===== src/rtl/lsu_pkg.sv =====
// Shared types for the load/store unit data-RAM controller.
// Width codes, FSM states and the width/alignment legality check.
package lsu_pkg;

    localparam logic [2:0] F3_B  = 3'b000;
    localparam logic [2:0] F3_H  = 3'b001;
    localparam logic [2:0] F3_W  = 3'b010;
    localparam logic [2:0] F3_BU = 3'b100;
    localparam logic [2:0] F3_HU = 3'b101;

    typedef enum logic [1:0] {
        IDLE,
        ACCESS,
        MERGE,
        RESP
    } lsu_state_t;

    // 1 when the width code is illegal for this access or the
    // byte offset is misaligned for the access size.
    function automatic logic lsu_bad_width(
        input logic       wr,
        input logic [2:0] f3,
        input logic [1:0] off
    );
        logic bad;
        case (f3)
            F3_B:    bad = 1'b0;
            F3_H:    bad = off[0];
            F3_W:    bad = |off;
            F3_BU:   bad = wr;
            F3_HU:   bad = wr | off[0];
            default: bad = 1'b1;
        endcase
        return bad;
    endfunction

endpackage


===== src/rtl/lsu_byte_lane.sv =====
// Byte-lane steering for the data-RAM controller.
// Extracts/extends load lanes and merges store lanes into an old word.
module lsu_byte_lane
    import lsu_pkg::*;
(
    input  logic [31:0] rd_word_i,
    input  logic [31:0] old_word_i,
    input  logic [31:0] wdata_i,
    input  logic [1:0]  off_i,
    input  logic [2:0]  funct3_i,
    output logic [31:0] load_o,
    output logic [31:0] merge_o
);

    logic [7:0]  byte_sel;
    logic [15:0] half_sel;

    // Pick the addressed lane and extend it to 32 bits.
    always_comb begin
        byte_sel = rd_word_i[{off_i, 3'b000} +: 8];
        half_sel = off_i[1] ? rd_word_i[31:16] : rd_word_i[15:0];
        load_o   = 32'h0;
        case (funct3_i)
            F3_B:    load_o = {{24{byte_sel[7]}}, byte_sel};
            F3_BU:   load_o = {24'h0, byte_sel};
            F3_H:    load_o = {{16{half_sel[15]}}, half_sel};
            F3_HU:   load_o = {16'h0, half_sel};
            F3_W:    load_o = rd_word_i;
            default: load_o = 32'h0;
        endcase
    end

    // Replace the addressed byte or half of the old word.
    always_comb begin
        merge_o = old_word_i;
        if (funct3_i[1:0] == 2'b00) begin
            merge_o[{off_i, 3'b000} +: 8] = wdata_i[7:0];
        end else if (funct3_i[1:0] == 2'b01) begin
            merge_o[{off_i[1], 4'b0000} +: 16] = wdata_i[15:0];
        end
    end

endmodule


===== src/rtl/lsu_mem_ctrl.sv =====
// Data-RAM initiator between the MEM stage and a word-wide RAM.
// Handles sub-word loads, read-modify-write stores and fault screening.
module lsu_mem_ctrl
    import lsu_pkg::*;
#(
    parameter  int DEPTH = 1024,
    localparam int AW    = $clog2(DEPTH)
) (
    input  logic          CLK,
    input  logic          RESET_N,
    input  logic          req_valid,
    output logic          req_ready,
    input  logic          req_write,
    input  logic [2:0]    req_funct3,
    input  logic [31:0]   req_addr,
    input  logic [31:0]   req_wdata,
    output logic          resp_valid,
    output logic [31:0]   resp_rdata,
    output logic          resp_fault,
    output logic          MemRead,
    output logic          MemWrite,
    output logic [AW-1:0] address,
    output logic [31:0]   write_data,
    input  logic [31:0]   read_data
);

    lsu_state_t    state_q, state_d;
    logic          write_q;
    logic [2:0]    f3_q;
    logic [AW+1:0] addr_q;
    logic [31:0]   wdata_q;
    logic          fault_q;
    logic [31:0]   rdata_q, rdata_d;
    logic [31:0]   old_q, old_d;

    logic          accept;
    logic          fault_in;
    logic [31:0]   lane_load;
    logic [31:0]   lane_merge;

    assign req_ready  = (state_q == IDLE);
    assign accept     = req_ready & req_valid;
    assign fault_in   = lsu_bad_width(req_write, req_funct3, req_addr[1:0])
                      | (|req_addr[31:AW+2]);

    assign address    = addr_q[AW+1:2];
    assign resp_valid = (state_q == RESP);
    assign resp_fault = resp_valid & fault_q;
    assign resp_rdata = resp_valid ? rdata_q : 32'h0;

    lsu_byte_lane u_lane (
        .rd_word_i  (read_data),
        .old_word_i (old_q),
        .wdata_i    (wdata_q),
        .off_i      (addr_q[1:0]),
        .funct3_i   (f3_q),
        .load_o     (lane_load),
        .merge_o    (lane_merge)
    );

    // State, latched request and data registers.
    always_ff @(posedge CLK or negedge RESET_N) begin
        if (!RESET_N) begin
            state_q <= IDLE;
            write_q <= 1'b0;
            f3_q    <= 3'b000;
            addr_q  <= '0;
            wdata_q <= 32'h0;
            fault_q <= 1'b0;
            rdata_q <= 32'h0;
            old_q   <= 32'h0;
        end else begin
            state_q <= state_d;
            rdata_q <= rdata_d;
            old_q   <= old_d;
            if (accept) begin
                write_q <= req_write;
                f3_q    <= req_funct3;
                addr_q  <= req_addr[AW+1:0];
                wdata_q <= req_wdata;
                fault_q <= fault_in;
            end
        end
    end

    // Next state and RAM strobes, decoded from state only.
    always_comb begin
        state_d    = state_q;
        rdata_d    = rdata_q;
        old_d      = old_q;
        MemRead    = 1'b0;
        MemWrite   = 1'b0;
        write_data = 32'h0;
        unique case (state_q)
            IDLE: begin
                if (req_valid) begin
                    rdata_d = 32'h0;
                    state_d = fault_in ? RESP : ACCESS;
                end
            end
            ACCESS: begin
                if (!write_q) begin
                    MemRead = 1'b1;
                    rdata_d = lane_load;
                    state_d = RESP;
                end else if (f3_q == F3_W) begin
                    MemWrite   = 1'b1;
                    write_data = wdata_q;
                    state_d    = RESP;
                end else begin
                    MemRead = 1'b1;
                    old_d   = read_data;
                    state_d = MERGE;
                end
            end
            MERGE: begin
                MemWrite   = 1'b1;
                write_data = lane_merge;
                state_d    = RESP;
            end
            RESP: begin
                state_d = IDLE;
            end
        endcase
    end

endmodule


===== config.mk =====
export PLATFORM = asap7
export DESIGN_NAME = lsu_mem_ctrl
export DESIGN_NICKNAME = d
export VERILOG_FILES = /design/src/rtl/lsu_pkg.sv /design/src/rtl/lsu_byte_lane.sv /design/src/rtl/lsu_mem_ctrl.sv
export SDC_FILE = /design/constraint.sdc
export NUM_CORES = 1
export LEC_CHECK = 0
export ABC_AREA = 1
export BUFFER_PORTS_ARGS = -buffer_cell BUFx4_ASAP7_75t_R
export CORE_ASPECT_RATIO = 1.2
export CORE_MARGIN = 2.5
export CORE_UTILIZATION = 25
export CORNER = WC
export DETAILED_ROUTE_END_ITERATION = 10
export SETUP_SLACK_MARGIN = 2.0
export SYNTH_ARGS = -nofsm -noshare
export SYNTH_HDL_FRONTEND = slang
export SYNTH_HIERARCHICAL = 1
export SYNTH_MINIMUM_KEEP_SIZE = 0
export SYNTH_SLANG_ARGS = --single-unit

===== constraint.sdc =====
# times in ps, capacitances in fF
create_clock -name CLK -period 510 [get_ports CLK]
set_input_delay 51 -clock CLK [delete_from_list [all_inputs] [get_ports CLK]]
set_output_delay 51 -clock CLK [all_outputs]
set_load 5 [all_outputs]

===== asap7_excerpts/config.mk =====
# Excerpt of asap7/config.mk
# A value set with ?= is a default, which the design's own settings replace.
export DONT_USE_CELLS          = *x1p*_ASAP7* *xp*_ASAP7*
export DONT_USE_CELLS          += SDF* ICG*
export MIN_ROUTING_LAYER       ?= M2
export MIN_CLK_ROUTING_LAYER   ?= M4
export MAX_ROUTING_LAYER       ?= M7

===== asap7_excerpts/tech.lef =====
# Excerpt of asap7/lef/asap7_tech_1x_201209.lef
LAYER M2
  TYPE ROUTING ;
  DIRECTION HORIZONTAL ;
  WIDTH 0.018 ;
  PITCH 0.045 0.036 ;
END M2
LAYER M3
  TYPE ROUTING ;
  DIRECTION VERTICAL ;
  PITCH 0.036 ;
  WIDTH 0.018 ;
END M3
LAYER M4
  TYPE ROUTING ;
  DIRECTION HORIZONTAL ;
  PITCH 0.048 ;
  WIDTH 0.024 ;
END M4
LAYER M5
  TYPE ROUTING ;
  DIRECTION VERTICAL ;
  PITCH 0.048 ;
  WIDTH 0.024 ;
END M5
LAYER M6
  TYPE ROUTING ;
  DIRECTION HORIZONTAL ;
  PITCH 0.064 ;
  WIDTH 0.032 ;
END M6
LAYER M7
  TYPE ROUTING ;
  DIRECTION VERTICAL ;
  PITCH 0.064 ;
  WIDTH 0.032 ;
  TYPE ROUTING ;
  DIRECTION VERTICAL ;
END M7
# Excerpt of asap7/lef/asap7sc7p5t_28_R_1x_220121a.lef
SITE asap7sc7p5t
  CLASS CORE ;
  SIZE 0.054 BY 0.270 ;
END asap7sc7p5t

===== asap7_excerpts/setRC.tcl =====
# Excerpt of asap7/setRC.tcl
# kohm/um and fF/um, for estimates until the routed wires are extracted.
set_layer_rc -layer M2 -resistance 4.62311E-02 -capacitance 1.84542E-01
set_layer_rc -layer M3 -resistance 3.63251E-02 -capacitance 1.53955E-01
set_layer_rc -layer M4 -resistance 2.03083E-02 -capacitance 1.89434E-01
set_layer_rc -layer M5 -resistance 1.93005E-02 -capacitance 1.71593E-01
set_layer_rc -layer M6 -resistance 1.18619E-02 -capacitance 1.76146E-01
set_layer_rc -layer M7 -resistance 1.25311E-02 -capacitance 1.47030E-01
set_wire_rc -signal -resistance 3.23151E-02 -capacitance 1.73323E-01
set_wire_rc -clock -resistance 5.13971E-02 -capacitance 1.44549E-01

===== asap7_excerpts/cells.lib =====
/* Parts of the Liberty data used for synthesis and timing (excerpt, values as in the source). It
   holds, for a selection of cell families, the type with the most total area after synthesis (run
   1). Some cells of the worst setup path after layout (run 1) are included. Some of that path's
   arcs have their delay table, with only the index points near the path's slews and loads. Where
   several tables fit an arc's edges, the slowest sets its delay; tables that set no delay on this
   path are left out. All files have the units and conditions of the first. Everything else is left
   out. */
/* asap7/lib/NLDM/asap7sc7p5t_AO_RVT_SS_nldm_211120.lib.gz */
library (asap7sc7p5t_AO_RVT_SS_nldm_211120) {
  delay_model : table_lookup;
  capacitive_load_unit (1,ff);
  leakage_power_unit : "1pW";
  time_unit : "1ps";
  voltage_unit : "1V";
  nom_temperature : 100;
  nom_voltage : 0.63;
  operating_conditions (PVT_0P63V_100C) {
    process : 1;
    temperature : 100;
    voltage : 0.63;
  }
  lu_table_template (delay_template_7x7_x1) {
    variable_1 : input_net_transition;
    variable_2 : total_output_net_capacitance;
  }
  cell (AOI21x1_ASAP7_75t_R) {
    area : 0.11664;
    leakage_power () {
      value : 1808.77;
    }
    pin (Y) {
      direction : output;
      function : "(!A1 * !B) + (!A2 * !B)";
      timing () {
        related_pin : "A2";
        timing_sense : negative_unate;
        timing_type : combinational;
        cell_rise (delay_template_7x7_x1) {
          index_1 ("10, 20, 40");
          index_2 ("0.36, 0.72, 1.44, 2.88");
          values ( \
            "13.9075, 16.2542, 20.8773, 30.0598", \
            "16.424, 18.8221, 23.4439, 32.6812", \
            "19.9613, 22.8421, 28.1972, 37.7186" \
          );
        }
      }
    }
    pin (A1) {
      direction : input;
      capacitance : 1.02945;
      rise_capacitance : 1.02081;
      fall_capacitance : 1.02945;
    }
    pin (A2) {
      direction : input;
      capacitance : 0.885352;
      rise_capacitance : 0.885352;
      fall_capacitance : 0.883103;
    }
    pin (B) {
      direction : input;
      capacitance : 1.06635;
      rise_capacitance : 1.06635;
      fall_capacitance : 1.06424;
    }
  }
}
/* asap7/lib/NLDM/asap7sc7p5t_INVBUF_RVT_SS_nldm_220122.lib.gz */
library (asap7sc7p5t_INVBUF_RVT_SS_nldm_211120) {
  lu_table_template (delay_template_7x7_x1) {
    variable_1 : input_net_transition;
    variable_2 : total_output_net_capacitance;
  }
  cell (BUFx6f_ASAP7_75t_R) {
    area : 0.1458;
    pin (Y) {
      direction : output;
      function : "A";
      timing () {
        related_pin : "A";
        timing_sense : positive_unate;
        timing_type : combinational;
        cell_fall (delay_template_7x7_x1) {
          index_1 ("40, 80");
          index_2 ("2.88, 5.76");
          values ( \
            "35.6888, 39.0962", \
            "45.8207, 49.4843" \
          );
        }
      }
    }
    pin (A) {
      direction : input;
      capacitance : 1.11924;
      rise_capacitance : 1.11924;
      fall_capacitance : 1.11802;
    }
  }
  cell (INVx1_ASAP7_75t_R) {
    area : 0.04374;
    leakage_power () {
      value : 707.158;
    }
    pin (Y) {
      direction : output;
      function : "!A";
    }
    pin (A) {
      direction : input;
      capacitance : 0.578766;
      rise_capacitance : 0.578766;
      fall_capacitance : 0.578112;
    }
  }
  cell (INVx3_ASAP7_75t_R) {
    area : 0.0729;
    pin (Y) {
      direction : output;
      function : "!A";
      timing () {
        related_pin : "A";
        timing_sense : negative_unate;
        timing_type : combinational;
        cell_rise (delay_template_7x7_x1) {
          index_1 ("20, 40, 80");
          index_2 ("5.76, 11.52, 23.04");
          values ( \
            "22.6516, 35.0887, 59.7013", \
            "30.0672, 42.6919, 67.225", \
            "40.5314, 56.9898, 82.3563" \
          );
        }
      }
    }
    pin (A) {
      direction : input;
      capacitance : 1.64217;
      rise_capacitance : 1.64217;
      fall_capacitance : 1.6398;
    }
  }
}
/* asap7/lib/NLDM/asap7sc7p5t_OA_RVT_SS_nldm_211120.lib.gz */
library (asap7sc7p5t_OA_RVT_SS_nldm_211120) {
  lu_table_template (delay_template_7x7_x1) {
    variable_1 : input_net_transition;
    variable_2 : total_output_net_capacitance;
  }
  cell (OA21x2_ASAP7_75t_R) {
    area : 0.10206;
    pin (Y) {
      direction : output;
      function : "(A1 * B) + (A2 * B)";
      timing () {
        related_pin : "A2";
        timing_sense : positive_unate;
        timing_type : combinational;
        cell_fall (delay_template_7x7_x1) {
          index_1 ("10, 20");
          index_2 ("1.44, 2.88, 5.76");
          values ( \
            "37.5115, 42.8057, 51.4947", \
            "40.2472, 45.5464, 54.2292" \
          );
        }
      }
    }
    pin (A1) {
      direction : input;
      capacitance : 0.513005;
      rise_capacitance : 0.508331;
      fall_capacitance : 0.513005;
    }
    pin (A2) {
      direction : input;
      capacitance : 0.542924;
      rise_capacitance : 0.542924;
      fall_capacitance : 0.542145;
    }
    pin (B) {
      direction : input;
      capacitance : 0.531608;
      rise_capacitance : 0.531608;
      fall_capacitance : 0.525547;
    }
  }
  cell (OAI21x1_ASAP7_75t_R) {
    area : 0.11664;
    leakage_power () {
      value : 1909.21;
    }
    pin (Y) {
      direction : output;
      function : "(!A1 * !A2) + (!B)";
    }
    pin (A1) {
      direction : input;
      capacitance : 1.02824;
      rise_capacitance : 1.02824;
      fall_capacitance : 1.01848;
    }
    pin (A2) {
      direction : input;
      capacitance : 0.874367;
      rise_capacitance : 0.874367;
      fall_capacitance : 0.872499;
    }
    pin (B) {
      direction : input;
      capacitance : 1.16756;
      rise_capacitance : 1.16664;
      fall_capacitance : 1.16756;
    }
  }
  cell (OAI22x1_ASAP7_75t_R) {
    area : 0.1458;
    pin (Y) {
      direction : output;
      function : "(!A1 * !A2) + (!B1 * !B2)";
      timing () {
        related_pin : "A1";
        timing_sense : negative_unate;
        timing_type : combinational;
        when : "(!A2 * B1 * !B2)";
        cell_rise (delay_template_7x7_x1) {
          index_1 ("5, 10, 20");
          index_2 ("1.44, 2.88, 5.76");
          values ( \
            "20.3807, 29.8143, 48.2553", \
            "21.6391, 31.1428, 49.6253", \
            "23.994, 33.5953, 52.1809" \
          );
        }
      }
    }
    pin (A1) {
      direction : input;
      capacitance : 0.986373;
      rise_capacitance : 0.978498;
      fall_capacitance : 0.986373;
    }
    pin (A2) {
      direction : input;
      capacitance : 1.12479;
      rise_capacitance : 1.12479;
      fall_capacitance : 1.12278;
    }
    pin (B1) {
      direction : input;
      capacitance : 0.900174;
      rise_capacitance : 0.900174;
      fall_capacitance : 0.897666;
    }
    pin (B2) {
      direction : input;
      capacitance : 1.03847;
      rise_capacitance : 1.03847;
      fall_capacitance : 1.02743;
    }
  }
}
/* asap7/lib/NLDM/asap7sc7p5t_SEQ_RVT_SS_nldm_220123.lib */
library (asap7sc7p5t_SEQ_RVT_SS_nldm_220123) {
  lu_table_template (delay_template_7x7) {
    variable_1 : input_net_transition;
    variable_2 : total_output_net_capacitance;
  }
  cell (DFFASRHQNx1_ASAP7_75t_R) {
    area : 0.37908;
    leakage_power () {
      value : 4004.39;
    }
    pin (QN) {
      direction : output;
      function : "IQN";
      timing () {
        related_pin : "CLK";
        timing_sense : non_unate;
        timing_type : rising_edge;
        cell_fall (delay_template_7x7) {
          index_1 ("10, 20");
          index_2 ("0.72, 1.44, 2.88");
          values ( \
            "82.1774, 91.5516, 105.75", \
            "85.879, 95.2297, 109.433" \
          );
        }
      }
    }
    pin (CLK) {
      direction : input;
      capacitance : 0.433982;
      rise_capacitance : 0.433982;
      fall_capacitance : 0.433396;
    }
    pin (D) {
      direction : input;
      capacitance : 0.527811;
      rise_capacitance : 0.527811;
      fall_capacitance : 0.521693;
    }
    pin (RESETN) {
      direction : input;
      capacitance : 0.704025;
      rise_capacitance : 0.704025;
      fall_capacitance : 0.701066;
    }
    pin (SETN) {
      direction : input;
      capacitance : 1.02641;
      rise_capacitance : 1.02641;
      fall_capacitance : 1.0259;
    }
    ff (IQN,IQNN) {
      clear : "!SETN";
      clocked_on : "CLK";
      next_state : "!D";
      preset : "!RESETN";
    }
  }
}
/* asap7/lib/NLDM/asap7sc7p5t_SIMPLE_RVT_SS_nldm_211120.lib.gz */
library (asap7sc7p5t_SIMPLE_RVT_SS_nldm_211120) {
  lu_table_template (delay_template_7x7_x1) {
    variable_1 : input_net_transition;
    variable_2 : total_output_net_capacitance;
  }
  cell (NAND2x1_ASAP7_75t_R) {
    area : 0.08748;
    leakage_power () {
      value : 1019.9;
    }
    pin (Y) {
      direction : output;
      function : "(!A) + (!B)";
    }
    pin (A) {
      direction : input;
      capacitance : 0.924899;
      rise_capacitance : 0.924899;
      fall_capacitance : 0.89242;
    }
    pin (B) {
      direction : input;
      capacitance : 0.924444;
      rise_capacitance : 0.924352;
      fall_capacitance : 0.924444;
    }
  }
  cell (NAND3x2_ASAP7_75t_R) {
    area : 0.2916;
    pin (Y) {
      direction : output;
      function : "(!A) + (!B) + (!C)";
      timing () {
        related_pin : "C";
        timing_sense : negative_unate;
        timing_type : combinational;
        cell_fall (delay_template_7x7_x1) {
          index_1 ("20, 40");
          index_2 ("2.88, 5.76, 11.52, 23.04");
          values ( \
            "20.046, 26.3321, 38.7907, 63.6523", \
            "23.8158, 30.5584, 43.1599, 68.0334" \
          );
        }
      }
    }
    pin (A) {
      direction : input;
      capacitance : 2.46724;
      rise_capacitance : 2.46419;
      fall_capacitance : 2.46724;
    }
    pin (B) {
      direction : input;
      capacitance : 2.40927;
      rise_capacitance : 2.40927;
      fall_capacitance : 2.32231;
    }
    pin (C) {
      direction : input;
      capacitance : 2.20627;
      rise_capacitance : 2.20627;
      fall_capacitance : 2.10353;
    }
  }
}

# After elaboration in Yosys (flattened, before gate mapping)
# Cells that the tools add are included.
[totals] ff_bits=115 input_bits=103 output_inout_bits=79 word_cells=68
[classes] add_sub_neg=2 eq_ne=14 shift=5 mux=25 bitwise=5 reduce_logical=9
[ops] cell="32-bit two-way mux" count=7
[ops] cell="32-bit one-hot mux with 5 select lines" count=1
[ops] cell="32-bit one-hot mux with 2 select lines" count=2
[ops] cell="32-bit bitwise mux" count=2
[ops] cell="16-bit by 7-bit variable shift with 32-bit output (first input constant)" count=1
[ops] cell="8-bit by 7-bit variable shift with 32-bit output (first input constant)" count=1
[ops] cell="16-bit by 7-bit variable part select with 32-bit output" count=1
[ops] cell="32-bit by 6-bit variable part select with 8-bit output" count=1
[ops] cell="8-bit by 7-bit variable part select with 32-bit output" count=1
[ops] cell="20-bit OR reduction" count=1
[ops] cell="16-bit two-way mux" count=1
[ops] cell="5-bit negator with 7-bit output" count=2
[ops] cell="3-bit == test (second input constant)" count=4
[ops] cell="2-bit one-hot mux with 4 select lines" count=1
[ops] cell="1-bit two-way mux" count=7
[ops] cell="3-bit by 1-bit == test with 1-bit output (second input constant)" count=2
[ops] cell="3-bit by 2-bit == test with 1-bit output (second input constant)" count=2
[ops] cell="3-bit zero test" count=2
[ops] cell="3-bit AND reduction" count=2
[ops] cell="1-bit one-hot mux with 5 select lines" count=1
[ops] cell="2-bit by 1-bit == test with 1-bit output (second input constant)" count=2
[ops] cell="2-bit == test (second input constant)" count=2
[ops] cell="2-bit zero test" count=2
[ops] cell="2-bit two-way mux" count=2
[ops] cell="other kinds (7)" count=10

# Longest topological paths before layout
# Gate-level depths: netlist (run 1).
[depth] ltp_word=6 depth_mapped=11 mapped_depth_nobuf=8

# By module
# The synthesis (run 1) kept the hierarchy.
[by_module_without_submodules] mod="lsu_mem_ctrl" instances=1 cells_each=648 area_each_um2=89.055 seq_area_each_um2=43.594
[by_module_without_submodules] mod="lsu_byte_lane" instances=1 cells_each=402 area_each_um2=41.582 seq_area_each_um2=0.000

# Least setup slack after synthesis (run 1)
# Ideal clock, no wire load.
[synth_timing] path_type="register to output" start="register f3_q[0]" end="output write_data[20]" arrival_ps=395.7 t_required_ps=459.0 slack_ps=63.3 path_stages_with_launch=11 n_path_buf=2 path_cell_list="DFFASRHQNx1 INVx2 BUFx6f INVx1 NOR2x1 BUFx3 NOR2x1 AOI21x1 OAI21x1 INVx1 OAI22x1"
[synth_between] elab_chain_len=4 word_cells_on_any_way=8 cone_classes="eq/ne: 2; mux: 5; reduce/logical: 1"
[synth_rtl] item="start, declared" line_no="lsu_mem_ctrl.sv:29" source="logic [2:0] f3_q;"
[synth_rtl] item="start signal, assigned" line_no="lsu_mem_ctrl.sv:78" source="f3_q <= req_funct3;"
[synth_rtl] item="2-bit by 1-bit == test with 1-bit output" line_no="lsu_byte_lane.sv:38" source="end else if (funct3_i[1:0] == 2'b01) begin"
[synth_rtl] item="32-bit two-way mux" line_no="lsu_byte_lane.sv:38"
[synth_rtl] item="32-bit two-way mux *" line_no="lsu_byte_lane.sv:36" source="if (funct3_i[1:0] == 2'b00) begin"
[synth_rtl] item="named net lane_merge[20]" line_no="lsu_mem_ctrl.sv:39" source="logic [31:0] lane_merge;"
[synth_rtl] item="32-bit one-hot mux with 2 select lines *" line_no="lsu_mem_ctrl.sv:94" source="unique case (state_q)"
[synth_rtl] item="end, declared" line_no="lsu_mem_ctrl.sv:23" source="output logic [31:0] write_data,"
# The timed path passes the listed nets; every way through them passes the cells marked *.

# Worst setup path in the final report (run 1)
[layout_timing] start="register addr_q[1]" end="output write_data[29]"
[layout_between] elab_chain_len=6 word_cells_on_any_way=11 cone_classes="add/sub: 2; shift: 4; mux: 5"
[layout_rtl] item="start, declared" line_no="lsu_mem_ctrl.sv:30" source="logic [AW+1:0] addr_q;"
[layout_rtl] item="start signal, assigned" line_no="lsu_mem_ctrl.sv:79" source="addr_q <= req_addr[AW+1:0];"
[layout_rtl] item="5-bit negator with 7-bit output" line_no="lsu_byte_lane.sv:39" source="merge_o[{off_i[1], 4'b0000} +: 16] = wdata_i[15:0];"
[layout_rtl] item="16-bit by 7-bit variable part select with 32-bit output or 16-bit by 7-bit variable shift with 32-bit output (tied branches)" line_no="lsu_byte_lane.sv:39"
[layout_rtl] item="32-bit bitwise mux" line_no="lsu_byte_lane.sv:39"
[layout_rtl] item="32-bit two-way mux" line_no="lsu_byte_lane.sv:38"
[layout_rtl] item="32-bit two-way mux *" line_no="lsu_byte_lane.sv:36"
[layout_rtl] item="named net lane_merge[29]" line_no="lsu_mem_ctrl.sv:39"
[layout_rtl] item="32-bit one-hot mux with 2 select lines *" line_no="lsu_mem_ctrl.sv:94"
# Marks and branches as above.

# Use of the excerpt's cells after synthesis (run 1)
[synth_cell_usage] cell="DFFASRHQNx1" count=115 area_um2=43.594
[synth_cell_usage] cell="OAI21x1" count=107 area_um2=12.480
[synth_cell_usage] cell="INVx1" count=208 area_um2=9.098
[synth_cell_usage] cell="AOI21x1" count=72 area_um2=8.398
[synth_cell_usage] cell="NAND2x1" count=96 area_um2=8.398
[synth_cell_usage] cell="OAI22x1" count=31 area_um2=4.520
[synth_cell_usage] cell="OA21x2" count=34 area_um2=3.470
[synth_cell_usage] cell="BUFx6f" count=21 area_um2=3.062
[synth_cell_usage] cell="NAND3x2" count=1 area_um2=0.292
[synth_cell_usage] cell="other types (20)" count=365 area_um2=37.325
[synth_cell_usage] cell="total" count=1050 area_um2=130.637

# Worst setup path after layout (run 1), arc by arc
# Loads are pin plus wire capacitance. Wire resistance can move a delay away from a plain table lookup.
[layout_launch] path_type="register to output" launch_clk_at_ps=112.6
[layout_arcs] cell="DFFASRHQNx1" arc="CLK->QN" edge_in_out="rise->fall" wire_delay_in_ps=0.0 input_slew_ps=17.8 fanout=2 output_load_fF=2.24 cell_delay_ps=102.2 t_out_ps=214.8
[layout_arcs] cell="INVx3" arc="A->Y" edge_in_out="fall->rise" wire_delay_in_ps=0.2 input_slew_ps=54.1 fanout=7 output_load_fF=6.56 cell_delay_ps=35.5 t_out_ps=250.5
[layout_arcs] cell="BUFx3" arc="A->Y" edge_in_out="rise->rise" wire_delay_in_ps=0.5 input_slew_ps=44.7 fanout=2 output_load_fF=3.00 cell_delay_ps=39.0 t_out_ps=290.0
[layout_arcs] cell="NAND3x2" arc="C->Y" edge_in_out="rise->fall" wire_delay_in_ps=0.2 input_slew_ps=21.5 fanout=8 output_load_fF=8.58 cell_delay_ps=31.9 t_out_ps=322.1
[layout_arcs] cell="BUFx6f" arc="A->Y" edge_in_out="fall->fall" wire_delay_in_ps=2.1 input_slew_ps=52.8 fanout=5 output_load_fF=4.61 cell_delay_ps=40.5 t_out_ps=364.7
[layout_arcs] cell="OA21x2" arc="A2->Y" edge_in_out="fall->fall" wire_delay_in_ps=1.5 input_slew_ps=18.0 fanout=1 output_load_fF=1.13 cell_delay_ps=38.5 t_out_ps=404.8
[layout_arcs] cell="AOI21x1" arc="A2->Y" edge_in_out="fall->rise" wire_delay_in_ps=0.1 input_slew_ps=16.0 fanout=1 output_load_fF=0.85 cell_delay_ps=18.6 t_out_ps=423.6
[layout_arcs] cell="INVx1" arc="A->Y" edge_in_out="rise->fall" wire_delay_in_ps=0.1 input_slew_ps=27.1 fanout=1 output_load_fF=1.23 cell_delay_ps=18.1 t_out_ps=441.8
[layout_arcs] cell="OAI22x1" arc="A1->Y" edge_in_out="fall->rise" wire_delay_in_ps=0.2 input_slew_ps=19.2 fanout=1 output_load_fF=2.32 cell_delay_ps=29.4 t_out_ps=471.4
[layout_arcs] cell="BUFx6f" arc="A->Y" edge_in_out="rise->rise" wire_delay_in_ps=0.7 input_slew_ps=63.4 fanout=1 output_load_fF=5.24 cell_delay_ps=41.0 t_out_ps=513.0
[layout_path_end] arrival_ps=513.7 t_required_ps=459.0 slack_ps=-54.7

==> flow_metrics.py, run 1 <==
metrics = {
    "grt": {
        "busiest_layer": "M2",
        "grt_start_max_net_pins": 51,
        "globalRoutem3Util": 0.1243,
        "grt_pass1_vias": 9946,
        "use_m4": 0.02931,
        "track_usage": 0.06236,
        "m2_usage": 0.1305,
        "grt_pass1_wl_um": 5990,
        "overflow": 0,
    },
    "floorplan": {
        "die_w_um": 25.82,
        "num_io_pins": 182,
        "die_h_um": 29.98,
        "start_util": 0.2551,
        "core_area_sq_um": 509.5,
        "die_area_sq_um": 773.9,
        "num_rows": 91,
    },
    "sta": {
        "finalMaxSlewViolations": 0,
        "max_freq_ghz": 1.771,
        "fin_tns_setup_ps": -1396,
        "fin_ws_ps": -54.71,
        "min_period_ps": 564.7,
        "relSlewSlack": 0.4107,
        "tightest_slew_ps": 188.6,
        "setup_viol": 32,
        "report.final.hold_viol_count": 0,
        "timing.final.crit_share": 1.107,
        "skew_ps": 9.608,
        "rsz0062_at_grt": "true",
    },
    "critical_path": {
        "cp-startpoint": "addr_q[1]$_DFFE_PN0P_",
        "r2r-start": "addr_q[1]$_DFFE_PN0P_",
        "cp_data_arrival_time_ps": 514,
        "crit_fanout": 8,
        "critPathTopFamily": "buffers and inverters",
        "slowest_stage": "DFFASRHQNx1",
        "worstRegToRegCells": 9,
        "required_ps": 459,
        "critical-path-top-cell-by-count": "BUFx6f",
        "cp_num_cells": 9,
        "critical_path_class": "reg2out",
        "start_kind": "register",
        "cp_cell_sequence": "INVx3, BUFx3, NAND3x2, BUFx6f, OA21x2, AOI21x1, INVx1, OAI22x1, BUFx6f",
        "critPathBufInv": 5,
        "setup.worst_path.end_class": "output pin",
        "critPathMaxStageDelay_ps": 102,
    },
    "min_path": {
        "hold_path_class": "in2reg",
        "hp-start": "req_addr[9]",
        "worstHoldPathCells": 3,
    },
    "power_and_ir_drop": {
        "switching_share": 0.4715,
        "p_leak_uw": 2.032,
        "switchingPower_uw": 1012,
        "sequentialPowerShare": 0.181,
        "irDropWorstVdd_mv": 4.756,
        "clkPwrFrac": 0.143,
        "p_int_uw": 1132,
        "totalPowerFinal_uw": 2146,
        "power_density_nw_per_um2": 12130,
        "p_comb_frac": 0.676,
    },
    "cells_and_area": {
        "drive_gt1_frac": 0.3811,
        "fillers": 2447,
        "final_common_cell": "INVx1",
        "final_nets": 1555,
        "multiInputGateArea_sq_um": 70.70,
        "seq_area_sq_um": 43.59,
        "finalInstanceArea_sq_um": 176.9,
        "areaGrowthSynthToFinish_pct": 36.13,
        "n_antenna_cell": 0,
        "mostFrequentLayoutCells": "INVx1 (186), BUFx4 (147), BUFx2 (133), DFFASRHQNx1 (115), TIEHIx1 (115)",
    },
    "yosys": {
        "synth.cell_area_sq_um": 130.0,
        "ys_warn_count": 33,
        "synth_area_per_cell_sq_um": 0.1256,
        "postSynthCellCount": 1035,
    },
    "clock_tree": {
        "clock_latency_ps": 114,
        "clock_path_buffers": 2,
        "h-tree-depth": 4,
        "cts_root_buf": "BUFx8",
        "cts_sinks": 115,
        "clk_pin_slew_ps": 19,
        "cts_tree": "built",
        "cts-buffers-inserted": 17,
    },
    "routing": {
        "drc": 0,
        "wl_m4_um": 413,
        "wl_per_cell_um": 2.454,
        "wl_m2_um": 1531,
        "antenna_left": 0,
        "wl_um": 4039,
        "viasPerCell": 6.432,
        "dr.pass1.iters": 4,
        "vias": 10587,
        "wl_m3_um": 1927,
        "initialDrtViolationCount": 142,
    },
    "place": {
        "dp_slack_ps": 11.89,
        "place.gp.congestion": 0.5435,
        "placed_area_sq_um": 155.6,
        "portBuffers": 181,
        "dp_hpwl_um": 3171,
    },
    "outcome": {
        "failed_checks": "setup timing",
        "status": "complete, but fails checks",
    },
    "run": {
        "maxCapViolCount": 0,
    },
}
-- final timing paths --
path                                            to  slack [ps]
min in group asynchronous   wdata_q[5]$_DFFE_PN0P_          24
setup reg to reg           rdata_q[20]$_DFFE_PN0P_          21
hold / removal               addr_q[9]$_DFFE_PN0P_           6
hold reg to reg            rdata_q[21]$_DFFE_PN0P_          99
setup / recovery                    write_data[29]         -55
max in group asynchronous  rdata_q[20]$_DFFE_PN0P_         417
-- state kept, by name, summed over array words and instances, names as in the netlist --
name and count:
fault_q 1, addr_q 12, write_q 1, rdata_q 32, old_q 32, wdata_q 32, f3_q 3, state_q 2
-- metrics by stage --
step                utilization  cells  hold WS [ps]
global placement         0.3055   1484         82.87
finish                   0.3473   1646         5.947
CTS                      0.3445   1638        0.1395
detailed placement       0.3055   1484         82.85
global route             0.3473   1646        0.6029
floorplan                     -   1149         22.75
-- power by group through the flow --
| stage | Combinational [uW] | Clock (uW) | Sequential [uW] |
|---|---|---|---|
| 6_report | 1450 | 307 | 388 |
| 5_1_grt | 1520 | 319 | 394 |
| 4_1_cts | 1430 | 311 | 388 |
| 3_5_place_dp | 1300 | 0 | 392 |
| 3_3_place_gp | 1290 | 0 | 392 |
| 2_1_floorplan | 1070 | 0 | 385 |
-- cell type report --
| type | instances | share of cell area |
|---|---|---|
| multi-input cells | 638 | 0.3996 |
| flip-flops and latches | 115 | 0.2464 |
| repair buffers | 364 | 0.2058 |
| inverters | 201 | 0.05158 |
| clock buffers | 21 | 0.03296 |
| well taps | 182 | 0.02999 |
| tie cells | 115 | 0.02843 |
| clock inverters | 10 | 0.005274 |
-- worst min-delay path, delay by kind of cell --
kind,cells,cell delay [ps]
buffers and inverters,2,59
AO/OA/AOI/OAI,1,31
-- what timing repair did --
item	in CTS	in global routing
hold endpoints to repair	121	0
pin swaps	12	7
gates cloned	7	3
setup endpoints to repair	64	64
hold buffers	86	0
setup buffers	30	5
-- per-layer routing --
metal	up-vias	part of all wire
M7	-	0
M6	0	0
M5	4	0.041
M4	90	0.10
M3	563	0.48
M2	5896	0.38
M1	4034	-
No activity file was read; power rests on OpenSTA's default activity.
==> run 2: changes to the inputs <==
Settings changed: PLACE_DENSITY set to 0.51.
==> flow_metrics.py, run 2 (same netlist as run 1, synthesis figures left out) <==
metrics = {
    "sta": {
        "holdWs_ps": 6.512,
        "relSlewSlack": 0.3994,
        "tightest_slew_ps": 192.2,
        "fin_ws_ps": -50.70,
        "report.final.hold_viol_count": 0,
        "skew_ps": 8.371,
        "setup_viol": 32,
        "fin_tns_setup_ps": -1296,
        "min_period_ps": 560.7,
        "timing.final.crit_share": 1.099,
        "max_freq_ghz": 1.783,
        "rsz0062_at_grt": "true",
        "finalMaxSlewViolations": 0,
    },
    "critical_path": {
        "crit_fanout": 14,
        "critPathBufInv": 5,
        "worst_r2r_endpoint": "rdata_q[31]$_DFFE_PN0P_",
        "start_kind": "register",
        "critPathTopFamily": "buffers and inverters",
        "critPathMaxStageDelay_ps": 103,
        "worstRegToRegCells": 9,
        "cp_data_arrival_time_ps": 510,
        "r2r-start": "addr_q[1]$_DFFE_PN0P_",
        "critical_path_class": "reg2out",
        "cp_num_cells": 9,
        "setup.worst_path.end_class": "output pin",
        "required_ps": 459,
        "rrSetupSlack_ps": 18,
        "slowest_stage": "DFFASRHQNx1",
        "cp_cell_sequence": "INVx3, INVx4, NAND3x2, BUFx12f, NAND2x2, AOI21x1, INVx1, OAI22x1, BUFx6f",
    },
    "cells_and_area": {
        "final_nets": 1581,
        "areaGrowthSynthToFinish_pct": 38.36,
        "finalInstanceArea_sq_um": 179.8,
        "mostFrequentLayoutCells": "INVx1 (186), BUFx2 (155), BUFx4 (147), DFFASRHQNx1 (115), TIEHIx1 (115)",
        "n_antenna_cell": 0,
        "reg.largest.list": "old_q x32, rdata_q x32, wdata_q x32",
        "fillers": 2491,
        "multiInputGateArea_sq_um": 70.73,
        "final_common_cell": "INVx1",
        "seq_area_sq_um": 43.59,
        "fin_cells": 1673,
        "drive_gt1_frac": 0.3924,
    },
    "clock_tree": {
        "clock_latency_ps": 115,
        "cts_root_buf": "BUFx8",
        "clock_path_buffers": 2,
        "clk_pin_slew_ps": 19,
        "cts-buffers-inserted": 17,
        "cts_tree": "built",
        "h-tree-depth": 4,
        "cts_sinks": 115,
    },
    "grt": {
        "track_usage": 0.06296,
        "overflow": 0,
        "grt_pass1_vias": 9903,
        "grt_start_max_net_pins": 51,
        "grt_pass1_wl_um": 6014,
    },
    "floorplan": {
        "die_h_um": 29.98,
        "num_io_pins": 182,
        "die_area_sq_um": 773.9,
        "start_util": 0.2551,
        "die_w_um": 25.82,
        "num_rows": 91,
        "core_area_sq_um": 509.5,
    },
    "routing": {
        "drc": 0,
        "dr.pass1.iters": 4,
        "vias": 10539,
        "initialDrtViolationCount": 142,
        "wl_per_cell_um": 2.433,
        "wl_um": 4070,
        "viasPerCell": 6.299,
        "antenna_left": 0,
    },
    "power_and_ir_drop": {
        "irDropWorstVdd_mv": 3.390,
        "power_density_nw_per_um2": 12100,
        "p_leak_uw": 2.080,
    },
    "run": {
        "maxCapViolCount": 0,
    },
    "place": {
        "place.gp.congestion": 0.5450,
        "placed_area_sq_um": 155.4,
        "dp_cells": 1483,
        "portBuffers": 181,
        "dp_hpwl_um": 3163,
    },
    "outcome": {
        "failed_checks": "setup timing",
        "status": "complete, but fails checks",
    },
    "min_path": {
        "worstHoldPathCells": 3,
        "hold_end": "wdata_q[20]$_DFFE_PN0P_",
        "hp-start": "req_wdata[20]",
        "hold_path_class": "in2reg",
    },
}
## run 2: cell count changes in the layout (fill, tap and decap cells not counted), sizes merged
| cell | delta |
|---|---|
| NOR2 | +1 |
| BUF | +25 |
| INV | +1 |
## run 2: worst max-delay path by stage
stage | from | slack, ps | end
finish | addr_q[1]$_DFFE_PN0P_ | -51 | write_data[7]
CTS | addr_q[1]$_DFFE_PN0P_ | -52 | write_data[7]
floorplan | f3_q[0]$_DFFE_PN0P_ | 63 | write_data[20]
detailed placement | addr_q[1]$_DFFE_PN0P_ | 10 | write_data[7]
global route | f3_q[1]$_DFFE_PN0P_ | -71 | write_data[0]
global placement | addr_q[1]$_DFFE_PN0P_ | 10 | write_data[7]
## run 2: final cells by class
class / instances / share of cell area
multi-input cells: 639 / 0.3933
flip-flops and latches: 115 / 0.2424
repair buffers: 389 / 0.2158
inverters: 201 / 0.05091
clock buffers: 21 / 0.03389
well taps: 182 / 0.02951
tie cells: 115 / 0.02797
clock inverters: 11 / 0.006242
## run 2: repair_timing
| item | 4_1_cts | 5_1_grt |
|---|---|---|
| setup endpoints to repair | 62 | 75 |
| endpoints found under the hold margin | 131 | 0 |
| hold buffers | 113 | 0 |
| cloned | 6 | 2 |
| setup buffers | 28 | 9 |
| pin swaps | 7 | 13 |
## run 2: metrics by stage
| step | worst slack, ps | power, uW | util |
|---|---|---|---|
| 3_5_place_dp | 9.625 | 1692 | 0.3051 |
| 5_1_grt | -70.54 | 2266 | 0.3530 |
| 4_1_cts | -52.35 | 2155 | 0.3491 |
| 3_3_place_gp | 9.668 | 1688 | 0.3051 |
| 2_1_floorplan | 63.33 | 1452 | - |
| 6_report | -50.70 | 2176 | 0.3530 |
## run 2: power breakdown
part           internal, uW  switching (uW)  total [uW]  leakage (uW)
Combinational           613             848        1460          1.67
Sequential              331            55.6         387         0.260
Clock                   210             116         326         0.152
## run 2: worst min-delay path, cell delays in order
cell and delay [ps]:
BUFx2 24, BUFx4 37, AO21x1 31
## run 2: layer usage
metal / global-route usage / routed length [um]
M6: 0 / 0
M5: 0.01759 / 130
M2: 0.1367 / 1620
M4: 0.02946 / 395
M3: 0.1233 / 1923
M7: 0 / 0
==> run 3: changes to the inputs <==
Settings changed: BUFFER_PORTS_ARGS -buffer_cell BUFx4_ASAP7_75t_R to not set, CTS_BUF_LIST set to BUFx8_ASAP7_75t_R, DONT_BUFFER_PORTS set to 1, PLACE_DENSITY 0.51 to 0.48, SYNTH_HIERARCHICAL 1 to not set, SYNTH_MINIMUM_KEEP_SIZE 0 to not set.
==> flow_metrics.py, run 3 <==
metrics = {
    "yosys": {
        "synth.cell_area_sq_um": 124.5,
        "yosys.area.top_type_share": 0.3502,
        "synthTopCellsByArea": "DFFASRHQNx1 (35%), OAI21x1 (16%), NAND2x1 (11%)",
        "postSynthCellCount": 1015,
        "synth-seq-cells": 115,
        "synth_area_per_cell_sq_um": 0.1226,
        "synth.distinct_cells": 22,
        "synth_area_leader_cell": "DFFASRHQNx1",
        "ys_seq_area_frac": 0.3502,
        "synth.most_common_cell": "OAI21x1",
        "async_flop_share": 1.000,
        "ys_top_cells_by_count": "OAI21x1 (167), NAND2x1 (157), INVx1 (145), NOR2x1 (126), DFFASRHQNx1 (115)",
        "ys_warn_count": 1,
        "ys.flop_type": "DFFASRHQNx1",
    },
    "cells_and_area": {
        "reg.largest.list": "old_q x32, rdata_q x32, wdata_q x32",
        "finalInstanceArea_sq_um": 157.4,
        "drive_gt1_frac": 0.2948,
        "final_nets": 1426,
        "final_common_cell": "BUFx2",
        "mostFrequentLayoutCells": "BUFx2 (177), OAI21x1 (167), INVx1 (144), NAND2x1 (135), NOR2x1 (126)",
        "n_antenna_cell": 0,
        "areaGrowthSynthToFinish_pct": 26.45,
        "utilization": 0.3226,
        "fillers": 2444,
        "fin_cells": 1511,
    },
    "place": {
        "dp_slack_ps": 32.51,
        "portBuffers": 0,
        "place.gp.congestion": 0.5371,
        "dp_cells": 1299,
        "placed_area_sq_um": 136.2,
        "dp_hpwl_um": 2969,
    },
    "critical_path": {
        "cp_cell_sequence": "BUFx6f, NAND2x2, NOR2x2, AND3x4, BUFx16f, NAND2x2, OAI21x1, BUFx6f",
        "start_kind": "register",
        "cp-startpoint": "f3_q[0]$_DFFE_PN0P_",
        "required_ps": 459,
        "critical_path_class": "reg2out",
        "rrSetupSlack_ps": 36,
        "crit_fanout": 8,
        "slowest_stage": "DFFASRHQNx1",
        "r2r-start": "addr_q[1]$_DFFE_PN0P_",
        "worstRegToRegCells": 9,
        "setup.worst_path.end_class": "output pin",
        "critPathMaxStageDelay_ps": 92,
        "worst_r2r_endpoint": "rdata_q[13]$_DFFE_PN0P_",
        "cp_data_arrival_time_ps": 457,
    },
    "clock_tree": {
        "cts_root_buf": "BUFx8",
        "clk_pin_slew_ps": 21,
        "cts-buffers-inserted": 17,
        "h-tree-depth": 4,
        "clock_latency_ps": 91,
        "cts_sinks": 115,
        "cts_tree": "built",
        "clock_path_buffers": 2,
    },
    "sta": {
        "finalMaxSlewViolations": 0,
        "relSlewSlack": 0.1293,
        "setup_viol": 0,
        "report.final.hold_viol_count": 0,
        "skew_ps": 5.380,
        "holdWs_ps": 5.108,
        "rsz0062_at_grt": "true",
        "fin_ws_ps": 2.011,
        "timing.final.crit_share": 0.9961,
        "min_period_ps": 508.0,
        "max_freq_ghz": 1.969,
        "tightest_slew_ps": 278.6,
    },
    "routing": {
        "wl_um": 4080,
        "drc": 0,
        "viasPerCell": 6.394,
        "antenna_left": 0,
        "initialDrtViolationCount": 165,
        "wl_per_cell_um": 2.700,
        "vias": 9662,
        "dr.pass1.iters": 4,
    },
    "power_and_ir_drop": {
        "switching_share": 0.4797,
        "irDropWorstVdd_mv": 2.527,
        "clkPwrFrac": 0.108,
        "p_int_uw": 955.9,
        "switchingPower_uw": 882.7,
        "sequentialPowerShare": 0.228,
        "p_leak_uw": 1.684,
        "p_comb_frac": 0.665,
        "power_density_nw_per_um2": 11690,
    },
    "floorplan": {
        "core_area_sq_um": 487.9,
        "die_w_um": 25.37,
        "num_io_pins": 182,
        "die_area_sq_um": 746.9,
        "start_util": 0.2551,
        "die_h_um": 29.44,
        "num_rows": 89,
    },
    "min_path": {
        "hold_path_class": "in2reg",
        "hp-start": "read_data[29]",
        "hold_end": "rdata_q[29]$_DFFE_PN0P_",
        "worstHoldPathCells": 4,
    },
    "grt": {
        "grt_start_max_net_pins": 116,
        "grt_pass1_wl_um": 5774,
        "track_usage": 0.06506,
        "grt_pass1_vias": 8794,
        "overflow": 0,
    },
    "run": {
        "maxCapViolCount": 0,
    },
    "outcome": {
        "status": "completed",
    },
}
==> run 3: repair_timing <==
| item | 4_1_cts | 5_1_grt |
|---|---|---|
| setup buffers | 21 | 2 |
| setup endpoints to repair | 34 | 33 |
| pin swaps | 10 | 7 |
| hold buffers | 149 | 2 |
| gates cloned | 9 | 0 |
| endpoints found under the hold margin | 217 | 2 |
==> run 3: cells by family after synthesis <==
family / count (synthesis) / synth area share
other cells: 1 / 0.0003514
flops: 115 / 0.3502
simple gates: 397 / 0.3009
compound gates: 280 / 0.2445
buf+inv: 222 / 0.1040
==> run 3: power by group through the flow <==
stage	Clock, uW	Sequential (uW)	Combinational (uW)
after floorplan	0	408	901
after global placement	0	433	1070
after detailed placement	0	433	1070
after CTS	203	420	1230
after global routing	210	426	1280
final	198	419	1220
==> run 3: layout make-up <==
class / count / area (sq um) / share of cell area
Multi-Input combinational cell: 679 / 69.72 / 0.4430
Sequential cell: 115 / 43.59 / 0.2770
Timing Repair Buffer: 246 / 22.89 / 0.1454
Inverter: 149 / 6.707 / 0.04261
Tap cell: 178 / 5.190 / 0.03298
Tie cell: 115 / 5.030 / 0.03196
Clock buffer: 22 / 3.849 / 0.02446
Clock inverter: 7 / 0.4082 / 0.002594
==> run 3: how the worst max path moves through the flow <==
stage | end | slack (ps) | depth (start not counted)
after floorplan | write_data[6] | 84 | 6
after global placement | rdata_q[12]$_DFFE_PN0P_ | 37 | 7
after detailed placement | rdata_q[13]$_DFFE_PN0P_ | 33 | 7
after CTS | write_data[9] | -0.7 | 8
after global routing | write_data[16] | -17 | 8
final | write_data[9] | 2 | 8
==> run 3: stage by stage <==
| stage | power, uW | TNS, ps |
|---|---|---|
| floorplan | 1309 | 0 |
| detailed placement | 1507 | 0 |
| finish | 1840 | 0 |
| global route | 1921 | -363.5 |
| global placement | 1502 | 0 |
| CTS | 1849 | -0.7370 |
==> run 3: critical path: cells and delay by family, from the launching register on <==
family / cells / cell delay [ps]
and+or+nand+nor: 4 / 118
DFF: 1 / 92
buffers and inverters: 3 / 118
AOI/OAI and AO/OA: 1 / 27
==> run 3: layer usage <==
layer / track usage / wire [um] / vias up
M7: 0 / 0 / -
M6: 0 / 0 / 0
M5: 0.02756 / 242 / 0
M4: 0.02436 / 345 / 135
M3: 0.1267 / 1909 / 468
M2: 0.1393 / 1582 / 5415
M1: - / - / 3644
